`src/rtl/fifo_rd_ctrl.sv`:
```
// fifo_rd_ctrl: read-side pointer controller for the dual-clock FIFO.
// Lives entirely in the r_clk domain. It keeps a binary read pointer and a
// matching gray copy for the write-side synchroniser. From the synchronised
// gray write pointer it derives the registered empty, level and
// almost-empty flags.
// Optional build macro: FIFO_RD_UNDERFLOW_EN enables the sticky underflow flag.
//
// Handshake: r_inc is a request from the consumer. A read is accepted
// (rd_en=1) in any cycle where r_inc=1 and empty=0. There is no back-pressure
// beyond empty: a request made while empty is dropped and does not move the
// pointer.
module fifo_rd_ctrl #(
    parameter int ADDR_W    = 3,
    parameter int AE_THRESH = 1
) (
    input  logic              r_clk,
    input  logic              r_rst,
    input  logic              r_inc,
    input  logic [ADDR_W:0]   sync_wr_ptr,
    input  logic              underflow_clr,
    output logic [ADDR_W-1:0] rd_addr,
    output logic              rd_en,
    output logic              empty,
    output logic              almost_empty,
    output logic [ADDR_W:0]   rd_level,
    output logic [ADDR_W:0]   gray_rd_ptr,
    output logic              underflow
);

    localparam logic [ADDR_W:0] AE_T = AE_THRESH[ADDR_W:0];

    logic [ADDR_W:0] rd_ptr;
    logic [ADDR_W:0] rd_ptr_nxt;
    logic [ADDR_W:0] gray_nxt;
    logic [ADDR_W:0] wr_bin;
    logic [ADDR_W:0] level_nxt;
    logic            rd_fire;

    // Accept a read only when something is stored; the address comes straight
    // from the pointer register, so it never depends on r_inc.
    assign rd_fire = r_inc & ~empty;
    assign rd_en   = rd_fire;
    assign rd_addr = rd_ptr[ADDR_W-1:0];

    assign rd_ptr_nxt = rd_ptr + {{ADDR_W{1'b0}}, rd_fire};
    assign gray_nxt   = rd_ptr_nxt ^ (rd_ptr_nxt >> 1);

    // Gray-to-binary: each binary bit is the XOR of all gray bits at or above it.
    for (genvar i = 0; i <= ADDR_W; i++) begin : g_wr_bin
        assign wr_bin[i] = ^(sync_wr_ptr >> i);
    end

    // Modulo difference; wraps on protocol violation rather than saturating.
    assign level_nxt = wr_bin - rd_ptr_nxt;

    // Pointer, gray copy and status flags all advance together from rd_ptr_nxt.
    always_ff @(posedge r_clk) begin
        if (r_rst) begin
            rd_ptr       <= '0;
            gray_rd_ptr  <= '0;
            empty        <= 1'b1;
            almost_empty <= 1'b1;
            rd_level     <= '0;
        end else begin
            rd_ptr       <= rd_ptr_nxt;
            gray_rd_ptr  <= gray_nxt;
            empty        <= (gray_nxt == sync_wr_ptr);
            almost_empty <= (level_nxt <= AE_T);
            rd_level     <= level_nxt;
        end
    end

`ifdef FIFO_RD_UNDERFLOW_EN
    logic underflow_q;

    // Sticky read-while-empty flag; a new error wins over a same-cycle clear.
    always_ff @(posedge r_clk) begin
        if (r_rst) begin
            underflow_q <= 1'b0;
        end else if (r_inc & empty) begin
            underflow_q <= 1'b1;
        end else if (underflow_clr) begin
            underflow_q <= 1'b0;
        end
    end

    assign underflow = underflow_q;
`else
    logic unused_underflow_clr;

    assign unused_underflow_clr = underflow_clr;
    assign underflow            = 1'b0;
`endif

endmodule

```
`config.mk`:
```
export PLATFORM = asap7
export DESIGN_NAME = fifo_rd_ctrl
export DESIGN_NICKNAME = d
export VERILOG_FILES = /design/src/rtl/fifo_rd_ctrl.sv
export SDC_FILE = /design/constraint.sdc
export NUM_CORES = 1
export LEC_CHECK = 0
export ABC_AREA = 1
export BUFFER_PORTS_ARGS = -buffer_cell BUFx4_ASAP7_75t_R
export CAP_MARGIN = 15
export CORE_UTILIZATION = 57
export CORNER = TC
export CTS_CLUSTER_SIZE = 24
export DETAILED_ROUTE_END_ITERATION = 10
export PLACE_DENSITY_LB_ADDON = 0.12
export SETUP_SLACK_MARGIN = 50.0
export SKIP_LAST_GASP = 1
export SLEW_MARGIN = 20
export SYNTH_ARGS = -nofsm -noshare
export SYNTH_HDL_FRONTEND = slang
export SYNTH_SLANG_ARGS = --single-unit
```
`constraint.sdc`:
```
# times in ps, capacitances in fF
create_clock -name r_clk -period 850 [get_ports r_clk]
set_input_delay 170 -clock r_clk [delete_from_list [all_inputs] [get_ports r_clk]]
set_output_delay 170 -clock r_clk [all_outputs]
set_load 5 [all_outputs]
```
; Word-level counts from Yosys, hierarchy flattened
; Cells that the tools add are included.
[word_totals]
out_inout_bits = 15
regBits = 14
[classes]
reduce_logical = 4
order_cmp = 1
n_eq_ne = 1
addsub = 2
n_bitwise = 3
[op_table]
columns = cell, n
row1 = 4-bit XOR reduction, 4
row2 = 4-bit by 1-bit adder with 4-bit output, 1
row3 = 4-bit == test, 1
row4 = "4-bit by 1-bit less-or-equal comparator with 1-bit output, second input constant", 1
row5 = 4-bit subtractor, 1
row6 = 4-bit by 3-bit bitwise XOR with 4-bit output, 1
row7 = 1-bit AND, 1
row8 = 1-bit inverter, 1

; Longest topological paths before layout
; Gate-level depths: netlist of run 1.
[logic_depth]
ltp_word = 5
mapped_depth = 11
depth_no_buf = 10

; Least setup slack after synthesis of run 1
; OpenSTA, ideal clock, no wires.
[synth_timing]
path_type = input to register
start = in sync_wr_ptr[3]
end = reg almost_empty
path_slack_ps = 394.4
path_stages = 10
t_required_ps = 828.9
t_arrival_ps = 434.5
cell_sequence = XOR2x2 XOR2x1 XOR2x2 OR2x2 BUFx3 FAx1 INVx1 FAx1 AOI21x1 AOI21x1
[synth_between]
elab_chain_cells = 3
elab_cells_between_ends = 6
classes_between = add/sub: 1 / order compare: 1 / reduce/logical: 4
[synth_lines]
columns = item, line
row1 = from (decl), 19  ; input logic [ADDR_W:0] sync_wr_ptr,
row2 = 4-bit XOR reduction, 50  ; assign wr_bin[i] = ^(sync_wr_ptr >> i);
row3 = 4-bit subtractor *, 54  ; assign level_nxt = wr_bin - rd_ptr_nxt;
row4 = 4-bit by 1-bit less-or-equal comparator with 1-bit output *, 68  ; almost_empty <= (level_nxt <= AE_T);
row5 = to (signal assigned), 68
row6 = to (decl), 24  ; output logic almost_empty,
; Mark *: on every way between the ends. The rest lies on a longest branch, timed or not.
; A chain may end at the register's enable or synchronous reset.

; Final worst setup path of run 1
; Ends and elaborated chain as after synthesis.

==> results of run 1 <==
## final timing paths
path	depth (start not counted)	slack (ps)	end
worst max-delay path	10	418	almost_empty$_SDFF_PP1_
worst min-delay path	2	88	gray_rd_ptr[3]$_SDFF_PP0_
worst max register to register	8	524	almost_empty$_SDFF_PP1_
worst min register to register	2	88	gray_rd_ptr[3]$_SDFF_PP0_
## sequential cells by signal, indices dropped and copies added (netlist names)
register,count
rd_level,4
almost_empty,1
empty,1
rd_ptr,3
gray_rd_ptr,4
## metal layers
layer  track usage [%]  wire length (microns)  vias to the layer above
M1                   -                      -                      339
M2               10.53                     61                      388
M5               3.483                      9                        0
M7                   0                      0                        -
M3               10.99                     87                       34
M6                   0                      0                        0
M4               3.013                     17                       14
## where the power goes
part	switching (mW)	internal, mW
clock network	0.00602	0.00478
logic	0.0108	0.00787
registers	0.000969	0.0206
## critical path, delay by kind of cell
| kind | cells | cell delay (ps) |
|---|---|---|
| xor gates and xnor gates | 3 | 99 |
| AOI/OAI and AO/OA | 2 | 36 |
| adders and majority gates | 2 | 85 |
| and+or+nand+nor | 1 | 28 |
| buffers and inverters | 2 | 42 |
## through the flow
stage	setup slack (ps)	area, sq um	total power [mW]	util (%)
6_report	417.8	15.54	0.05104	72.91
5_1_grt	407.3	15.54	0.05278	72.91
3_5_place_dp	365.6	15.25	0.04121	71.55
4_1_cts	416.6	15.54	0.05139	72.91
2_1_floorplan	394.4	12.71	0.03701	-
3_3_place_gp	369.1	15.25	0.04097	71.55
## logic make-up (layout without fill, tap and decap cells)
| kind of cell | after synthesis | in the layout | synth area share, % |
|---|---|---|---|
| simple gates | 34 | 34 | 30.28 |
| flops | 13 | 13 | 29.82 |
| xor+xnor | 6 | 6 | 7.683 |
| other cells | 1 | 1 | 0.3440 |
| buf+inv | 32 | 50 | 13.19 |
| compound gates | 17 | 17 | 15.48 |
| fa+ha+maj | 2 | 2 | 3.211 |
## layout make-up
type / count / area (sq um)
multi-input cells: 59 / 7.203
fillers: 124 / 5.774
flip-flops and latches: 13 / 3.791
repair buffers: 20 / 2.041
inverters: 26 / 1.181
well taps: 34 / 0.9914
clock buffers: 4 / 0.2916
tie cells: 1 / 0.04374
## placed cells by master (no fill, tap or decap)
cell type | synthesis | routed
XOR2x2 | 5 | 5
OR2x2 | 1 | 1
NAND2x2 | 3 | 3
NOR2x1 | 8 | 8
BUFx4 | 0 | 20
AND3x1 | 3 | 3
INVx1 | 23 | 23
OAI21x1 | 8 | 8
NOR2x2 | 1 | 1
DFFHQNx1 | 13 | 13
OA21x2 | 1 | 1
AND2x4 | 1 | 1
NAND2x1 | 6 | 6
AOI21x1 | 8 | 8
TIELOx1 | 1 | 1
AND2x2 | 3 | 3
INVx2 | 3 | 3
NOR3x1 | 1 | 1
BUFx2 | 2 | 4
NAND3x1 | 7 | 7
FAx1 | 2 | 2
XOR2x1 | 1 | 1
==> results.txt, run 1 <==
status: completed
Syn Inst Count: 105
largest net degree at the start of global routing: 9
number of max-cap violations: 0
Final Non-Filler Cells: 157
drt total wl: 176 microns
LEAKAGE: 12.97 nW
core area: 21.32 sq um
Worst Skew: 2.743 ps
Die W: 6.722 microns
setup TNS: 0 ps
worst setup path start: sync_wr_ptr[3]
Hold Crit Start: gray_rd_ptr[3]$_SDFF_PP0_
#FFs+latches synth: 13
Initial Util: 59.65%
VDD IR max: 1.543 mV
total CTS buffers: 3
count leader, synth: INVx1
CP Max Fanout: 3
FMAX: 2.314 GHz
DR vias/cell: 4.936
wire length of the first global-routing pass: 312 microns
post-CTS setup buffer count: 0
Slew HR: 74.64%
Skew-Pair Late Insertion Delay: 42 ps
Yosys top cell by area: DFFHQNx1
All-Layer GR Usage: 5.673%
final slew viol count: 0
min-delay worst type: reg2reg
# IOs: 23
synth top area cells: DFFHQNx1, NAND3x1, INVx1
crit start category: primary input
initial drt markers: 3
Hold Fails Final Rpt: 0
r2r startpoint: rd_ptr[0]$_SDFF_PP0_
number of global-route vias before repair: 808
syn nets: 115
Unique masters post-synth: 22
DP Wirelength: 157.8 microns
synthesized area: 12.71 sq um
Routed Antenna Nets: 0
critical path required time: 879 ps
FFs w/ async S/R, synth: 0%
routability cong.: 0.5128
most used flip-flop cell after synthesis: DFFHQNx1
Hold Slack: 87.65 ps
final setup fails: 0
measured slew at the worst slew-check pin: 81.16 ps
Largest stage delay, worst path: 63 ps
P&R area growth vs syn: 22.25%
Synth Area per Inst: 0.1211 sq um
Root Buffer Master: BUFx2
nets@finish: 134
Power per Cell Area: 3284 mW/mm^2
Tcrit/Tclk final: 50.84%
post-synthesis sequential area ratio: 29.82%
die area: 45.19 sq um
most common library cells after synthesis: INVx1, DFFHQNx1, AOI21x1, NOR2x1, OAI21x1
Via Count: 775
DRC: 0
post-cts sizing count: 0
Warnings, synthesis: 1
H-tree Lvls: 1
Placed Instances: 153
Clock Path Buffers: 2
fraction of layout cells with a size suffix above 1: 34.15%
Die Span Y: 6.722 microns
Clock Pin Slew Worst Setup and Hold Paths: 24 ps
critical-path cell list: BUFx4 > XOR2x2 > XOR2x1 > XOR2x2 > OR2x2 > FAx1 > INVx1 > FAx1 > AOI21x1 > AOI21x1
drt wl/cell: 1.121 microns
Congestion Overflow GR: 0
1st-pass router iterations: 2
RSZ-0062 raised after global routing: no
CTS sink cnt: 13
ant diodes: 0
Post-CTS Hold Buffers: 0
post-route minimum period: 432.2 ps
Crit Path Class: in2reg
Arrival @ worst endpoint: 461 ps
TritonCTS clock tree: built
crit path capture type: flip-flop
Synth top area share: 29.82%
count of input and output buffers: 20
Slowest-stage cell, CP: FAx1
num rows: 17
Note: power is estimated with default switching activity, not from simulation.
==> inputs of run 2 (changes only) <==
CORE_UTILIZATION = 53   (was 57)
clock period = 419 ps   (was 850 ps; I/O delays follow)
==> results.txt, run 2 (synthesis gave the netlist of run 1 again) <==
TritonCTS clock tree: built
fraction of layout cells with a size suffix above 1: 34.15% (unchanged)
count of input and output buffers: 20 (unchanged)
drt wl/cell: 1.146 microns (+2.3%)
P&R area growth vs syn: 22.25% (unchanged)
nets@finish: 134 (unchanged)
VDD IR max: 2.836 mV (+84%)
setup TNS: 0 ps (unchanged)
Setup WS pre-CTS: 21.46 ps (-344.1 ps)
post-route total power: 0.1033 mW (+100%)
final setup fails: 0 (unchanged)
top flop regs: gray_rd_ptr x4, rd_level x4, rd_ptr x3
most frequent cells in the layout: INVx1, BUFx4, DFFHQNx1
Clock Path Buffers: 2 (unchanged)
measured slew at the worst slew-check pin: 80.43 ps (-0.7285 ps)
Via Count: 794 (+2.5%)
commonest non-fill, non-tap cell in the layout: INVx1
DP Wirelength: 161.1 microns (+2.1%)
FMAX: 2.881 GHz
Congestion Overflow GR: 0 (unchanged)
number of global-route vias before repair: 828 (+2.5%)
drt total wl: 180 microns (+2.3%)
DR vias/cell: 5.057 (+2.5%)
Tcrit/Tclk final: 82.85%
total CTS buffers: 3 (unchanged)
H-tree Lvls: 1 (unchanged)
crit start category: primary input
grt M3 use: 10.47% (-0.52 points)
wire length of the first global-routing pass: 319 microns (+2.2%)
Top Usage Layer GRT: M3
M2 Resource Use GR: 9.915% (-0.62 points)
slack of the critical path: 71.84 ps (-346.0 ps)
Hold Fails Final Rpt: 0 (unchanged)
Crit Path Class: in2reg
Fillers: 116 (-6.5%)
largest net degree at the start of global routing: 9 (unchanged)
# IOs: 23 (unchanged)
Arrival @ worst endpoint: 375 ps (-86 ps)
Post-CTS Hold Buffers: 0 (unchanged)
1st-pass router iterations: 2 (unchanged)
RSZ-0062 raised after global routing: no
Clock Pin Slew Worst Setup and Hold Paths: 23 ps (about the same)
dpl cell area: 15.25 sq um (unchanged)
Power per Cell Area: 6648 mW/mm^2 (+100%)
critical path required time: 447 ps (-432 ps)
post-cts sizing count: 0 (unchanged)
Root Buffer Master: BUFx2
Final Cell Area: 15.54 sq um (unchanged)
min-delay worst type: in2reg
Slew HR: 74.87% (+0.23 points)
CTS sink cnt: 13 (unchanged)
ant diodes: 0 (unchanged)
crit path capture type: flip-flop
Die Span Y: 6.897 microns (+2.6%)
post-CTS setup buffer count: 0 (unchanged)
M4 Use GR: 2.230% (-0.78 points)
CP Max Fanout: 3 (unchanged)
initial drt markers: 7 (+4)
Die W: 6.897 microns (+2.6%)
status: completed
number of max-cap violations: 0 (unchanged)
Initial Util: 57.00% (-2.6 points)
DRC: 0 (unchanged)
Routed Antenna Nets: 0 (unchanged)
routability cong.: 0.4804 (-6.3%)
FF+latch area: 3.791 sq um (unchanged)
core area: 22.31 sq um (+4.7%)
final slew viol count: 0 (unchanged)
post-route minimum period: 347.2 ps
die area: 47.57 sq um (+5.3%)
area of the multi-input gates: 7.203 sq um (unchanged)
LEAKAGE: 12.97 nW (unchanged)
All-Layer GR Usage: 5.150% (-0.52 points)
Worst Skew: 3.873 ps (+1.130 ps)
num rows: 17 (unchanged)
Skew-Pair Late Insertion Delay: 42 ps (about the same)
run 2: power by group:
group          total, mW  switching [mW]  internal [mW]
combinational     0.0380          0.0220         0.0160
clock             0.0216          0.0119        0.00969
sequential        0.0438         0.00197         0.0418
run 2: layout make-up:
type,count,share of cell area (%)
multi-input cells,59,46.34
flip-flops and latches,13,24.39
repair buffers,20,13.13
inverters,26,7.598
well taps,34,6.379
clock buffers,4,1.876
tie cells,1,0.2814
run 2: worst paths after layout:
kind	endpoint	cells after the start	start	slack, ps
worst max-delay path	almost_empty$_SDFF_PP1_	10	sync_wr_ptr[3]	72
worst min register to register	gray_rd_ptr[3]$_SDFF_PP0_	2	gray_rd_ptr[3]$_SDFF_PP0_	87
worst max register to register	almost_empty$_SDFF_PP1_	8	rd_ptr[0]$_SDFF_PP0_	95
worst min-delay path	rd_level[0]$_SDFF_PP0_	2	r_rst	64
run 2: metrics by stage:
| step | hold slack, ps | instances | utilization [%] |
|---|---|---|---|
| after floorplan | 82.53 | 105 | - |
| after global routing | 63.27 | 157 | 69.67 |
| final | 64.11 | 157 | 69.67 |
| after global placement | 87.29 | 153 | 68.37 |
| after detailed placement | 87.53 | 153 | 68.37 |
| after CTS | 64.02 | 157 | 69.67 |
run 2: layer usage:
layer	routed length (microns)	vias to the layer above
M1	-	339
M2	68	410
M3	91	31
M4	11	14
M5	9	0
M6	0	0
M7	0	-
run 2: worst max-delay path, cell delays in order:
cell and delay, ps:
BUFx4 25, XOR2x2 41, XOR2x1 27, XOR2x2 32, OR2x2 28, FAx1 21
INVx1 17, FAx1 62, AOI21x1 20, AOI21x1 16
==> inputs of run 3 (changes only) <==
CORE_UTILIZATION = 48   (was 53)
clock period = 300 ps   (was 419 ps; I/O delays follow)
==> results.txt, run 3 (synthesis gave the netlist of run 1 again) <==
status: finished, violations left
violated checks: setup timing
final setup fails: 1 (+1)
nets@finish: 159 (+19%)
setup TNS: -2.114 ps (-2.114 ps)
Hold Slack: 40.55 ps (-23.56 ps)
commonest non-fill, non-tap cell in the layout: BUFx3
wire length of the first global-routing pass: 352 microns (+10%)
crit path capture type: flip-flop
largest net degree at the start of global routing: 9 (unchanged)
1st-pass router iterations: 2 (unchanged)
Power per Cell Area: 8730 mW/mm^2 (+31%)
# IOs: 23 (unchanged)
DRC: 0 (unchanged)
routability cong.: 0.4814 (+0.21%)
crit start category: primary input
Hold Fails Final Rpt: 0 (unchanged)
post-route total power: 0.1572 mW (+52%)
CTS sink cnt: 13 (unchanged)
measured slew at the worst slew-check pin: 50.32 ps (-30.11 ps)
Arrival @ worst endpoint: 340 ps (-35 ps)
number of max-cap violations: 0 (unchanged)
Sw Pwr: 0.05283 mW (+47%)
Skew-Pair Late Insertion Delay: 42 ps (about the same)
most frequent cells in the layout: BUFx3, INVx1, BUFx4, DFFHQNx1
Routed Antenna Nets: 0 (unchanged)
switching share of total power: 33.61% (-1.1 points)
VDD IR max: 3.996 mV (+41%)
Die W: 7.146 microns (+3.6%)
CP Max Fanout: 2 (-1)
count of input and output buffers: 20 (unchanged)
Initial Util: 51.54% (-5.5 points)
Die Span Y: 7.146 microns (+3.6%)
Worst Skew: 2.903 ps (-0.9701 ps)
critical path required time: 338 ps (-109 ps)
drt wl/cell: 1.120 microns (-2.3%)
Congestion Overflow GR: 0 (unchanged)
sequential power share: 38.4% (-3.9 points)
Clock Path Buffers: 2 (unchanged)
ant diodes: 0 (unchanged)
LEAKAGE: 17.21 nW (+33%)
worst reg2reg path depth: 11 (+3)
H-tree Lvls: 1 (unchanged)
initial drt markers: 3 (-4)
Root Buffer Master: BUFx2
RSZ-0062 raised after global routing: yes
P_int: 0.1044 mW (+55%)
post-route minimum period: 302.1 ps
top flop regs: gray_rd_ptr x4, rd_level x4, rd_ptr x3
P&R area growth vs syn: 41.63%
total CTS buffers: 3 (unchanged)
All-Layer GR Usage: 5.581% (+0.43 points)
FMAX: 3.310 GHz
Slew HR: 84.27% (+9.4 points)
TritonCTS clock tree: built
Clock Power Share: 19.1% (-1.8 points)
Clock Pin Slew Worst Setup and Hold Paths: 24 ps (+2 ps)
number of global-route vias before repair: 899 (+8.6%)
slack of the critical path: -2.114 ps (-73.95 ps)
drt total wl: 206 microns (+14%)
num rows: 18 (+1)
Crit Path Class: in2reg
final slew viol count: 0 (unchanged)
Fillers: 131 (+13%)
DR vias/cell: 4.875 (-3.6%)
DP Wirelength: 179 microns (+11%)
WHS Path Cells: 2 (unchanged)
Via Count: 897 (+13%)
core area: 24.67 sq um (+11%)
fraction of layout cells with a size suffix above 1: 47.97% (+14 points)
min-delay worst type: in2reg
Tcrit/Tclk final: 100.7%
Setup WS pre-CTS: -58.47 ps (-79.92 ps)
Logic pwr share: 42.5% (+5.7 points)
die area: 51.07 sq um (+7.4%)
==> run 3: cell type report <==
class / instances / area (sq um) / area share [%]
sequential: 13 / 3.820 / 21.21
tap: 36 / 1.050 / 5.830
tie: 1 / 0.04374 / 0.2429
inverter: 26 / 1.196 / 6.640
clock buffer: 4 / 0.2916 / 1.619
timing repair buffer: 45 / 4.345 / 24.13
multi-input combinational: 59 / 7.261 / 40.32
==> run 3: critical path: stages <==
cell and delay [ps]:
BUFx4 23, XOR2x2 37, XOR2x1 25, XOR2x2 31
OR2x2 26, FAx1 21, INVx1 17, FAx1 51
BUFx3 25, AOI21x1 13, AOI21x1 11
==> run 3: through the flow <==
step	cell area [sq um]	util [%]	instances
finish	18.01	72.99	184
global route	18.01	72.99	184
CTS	17.64	71.51	181
detailed placement	16.80	68.09	172
global placement	16.80	68.09	172
floorplan	12.77	-	105
==> run 3: power groups by stage <==
stage          registers [mW]  logic (mW)  clock network, mW
5_1_grt                0.0606      0.0696             0.0326
4_1_cts                0.0604      0.0672             0.0309
3_3_place_gp           0.0624      0.0640                  0
3_5_place_dp           0.0625      0.0645                  0
2_1_floorplan          0.0621      0.0435                  0
6_report               0.0603      0.0669             0.0300
==> run 3: per-layer routing <==
layer  vias up  global-route usage, %  wire (microns)
M1         388                      -               -
M2         460                  10.06              71
M3          34                  11.51             105
M4          15                  2.564              18
M5           0                  3.212              12
M6           0                      0               0
M7           -                      0               0
==> run 3: worst paths after layout <==
kind,startpoint,to,slack (ps)
worst min-delay path,r_rst,rd_level[2]$_SDFF_PP0_,41
worst max-delay path,sync_wr_ptr[3],almost_empty$_SDFF_PP1_,-2
worst min register to register,gray_rd_ptr[3]$_SDFF_PP0_,gray_rd_ptr[3]$_SDFF_PP0_,83
worst max register to register,empty$_SDFF_PP1_,almost_empty$_SDFF_PP1_,0.4
==> run 3: timing repair <==
action | CTS | global route
cloned | 0 | 0
setup endpoints to repair | 6 | 6
hold buffers | 0 | 0
resized for setup | 3 | 3
pin swaps | 7 | 8
setup buffers | 5 | 3
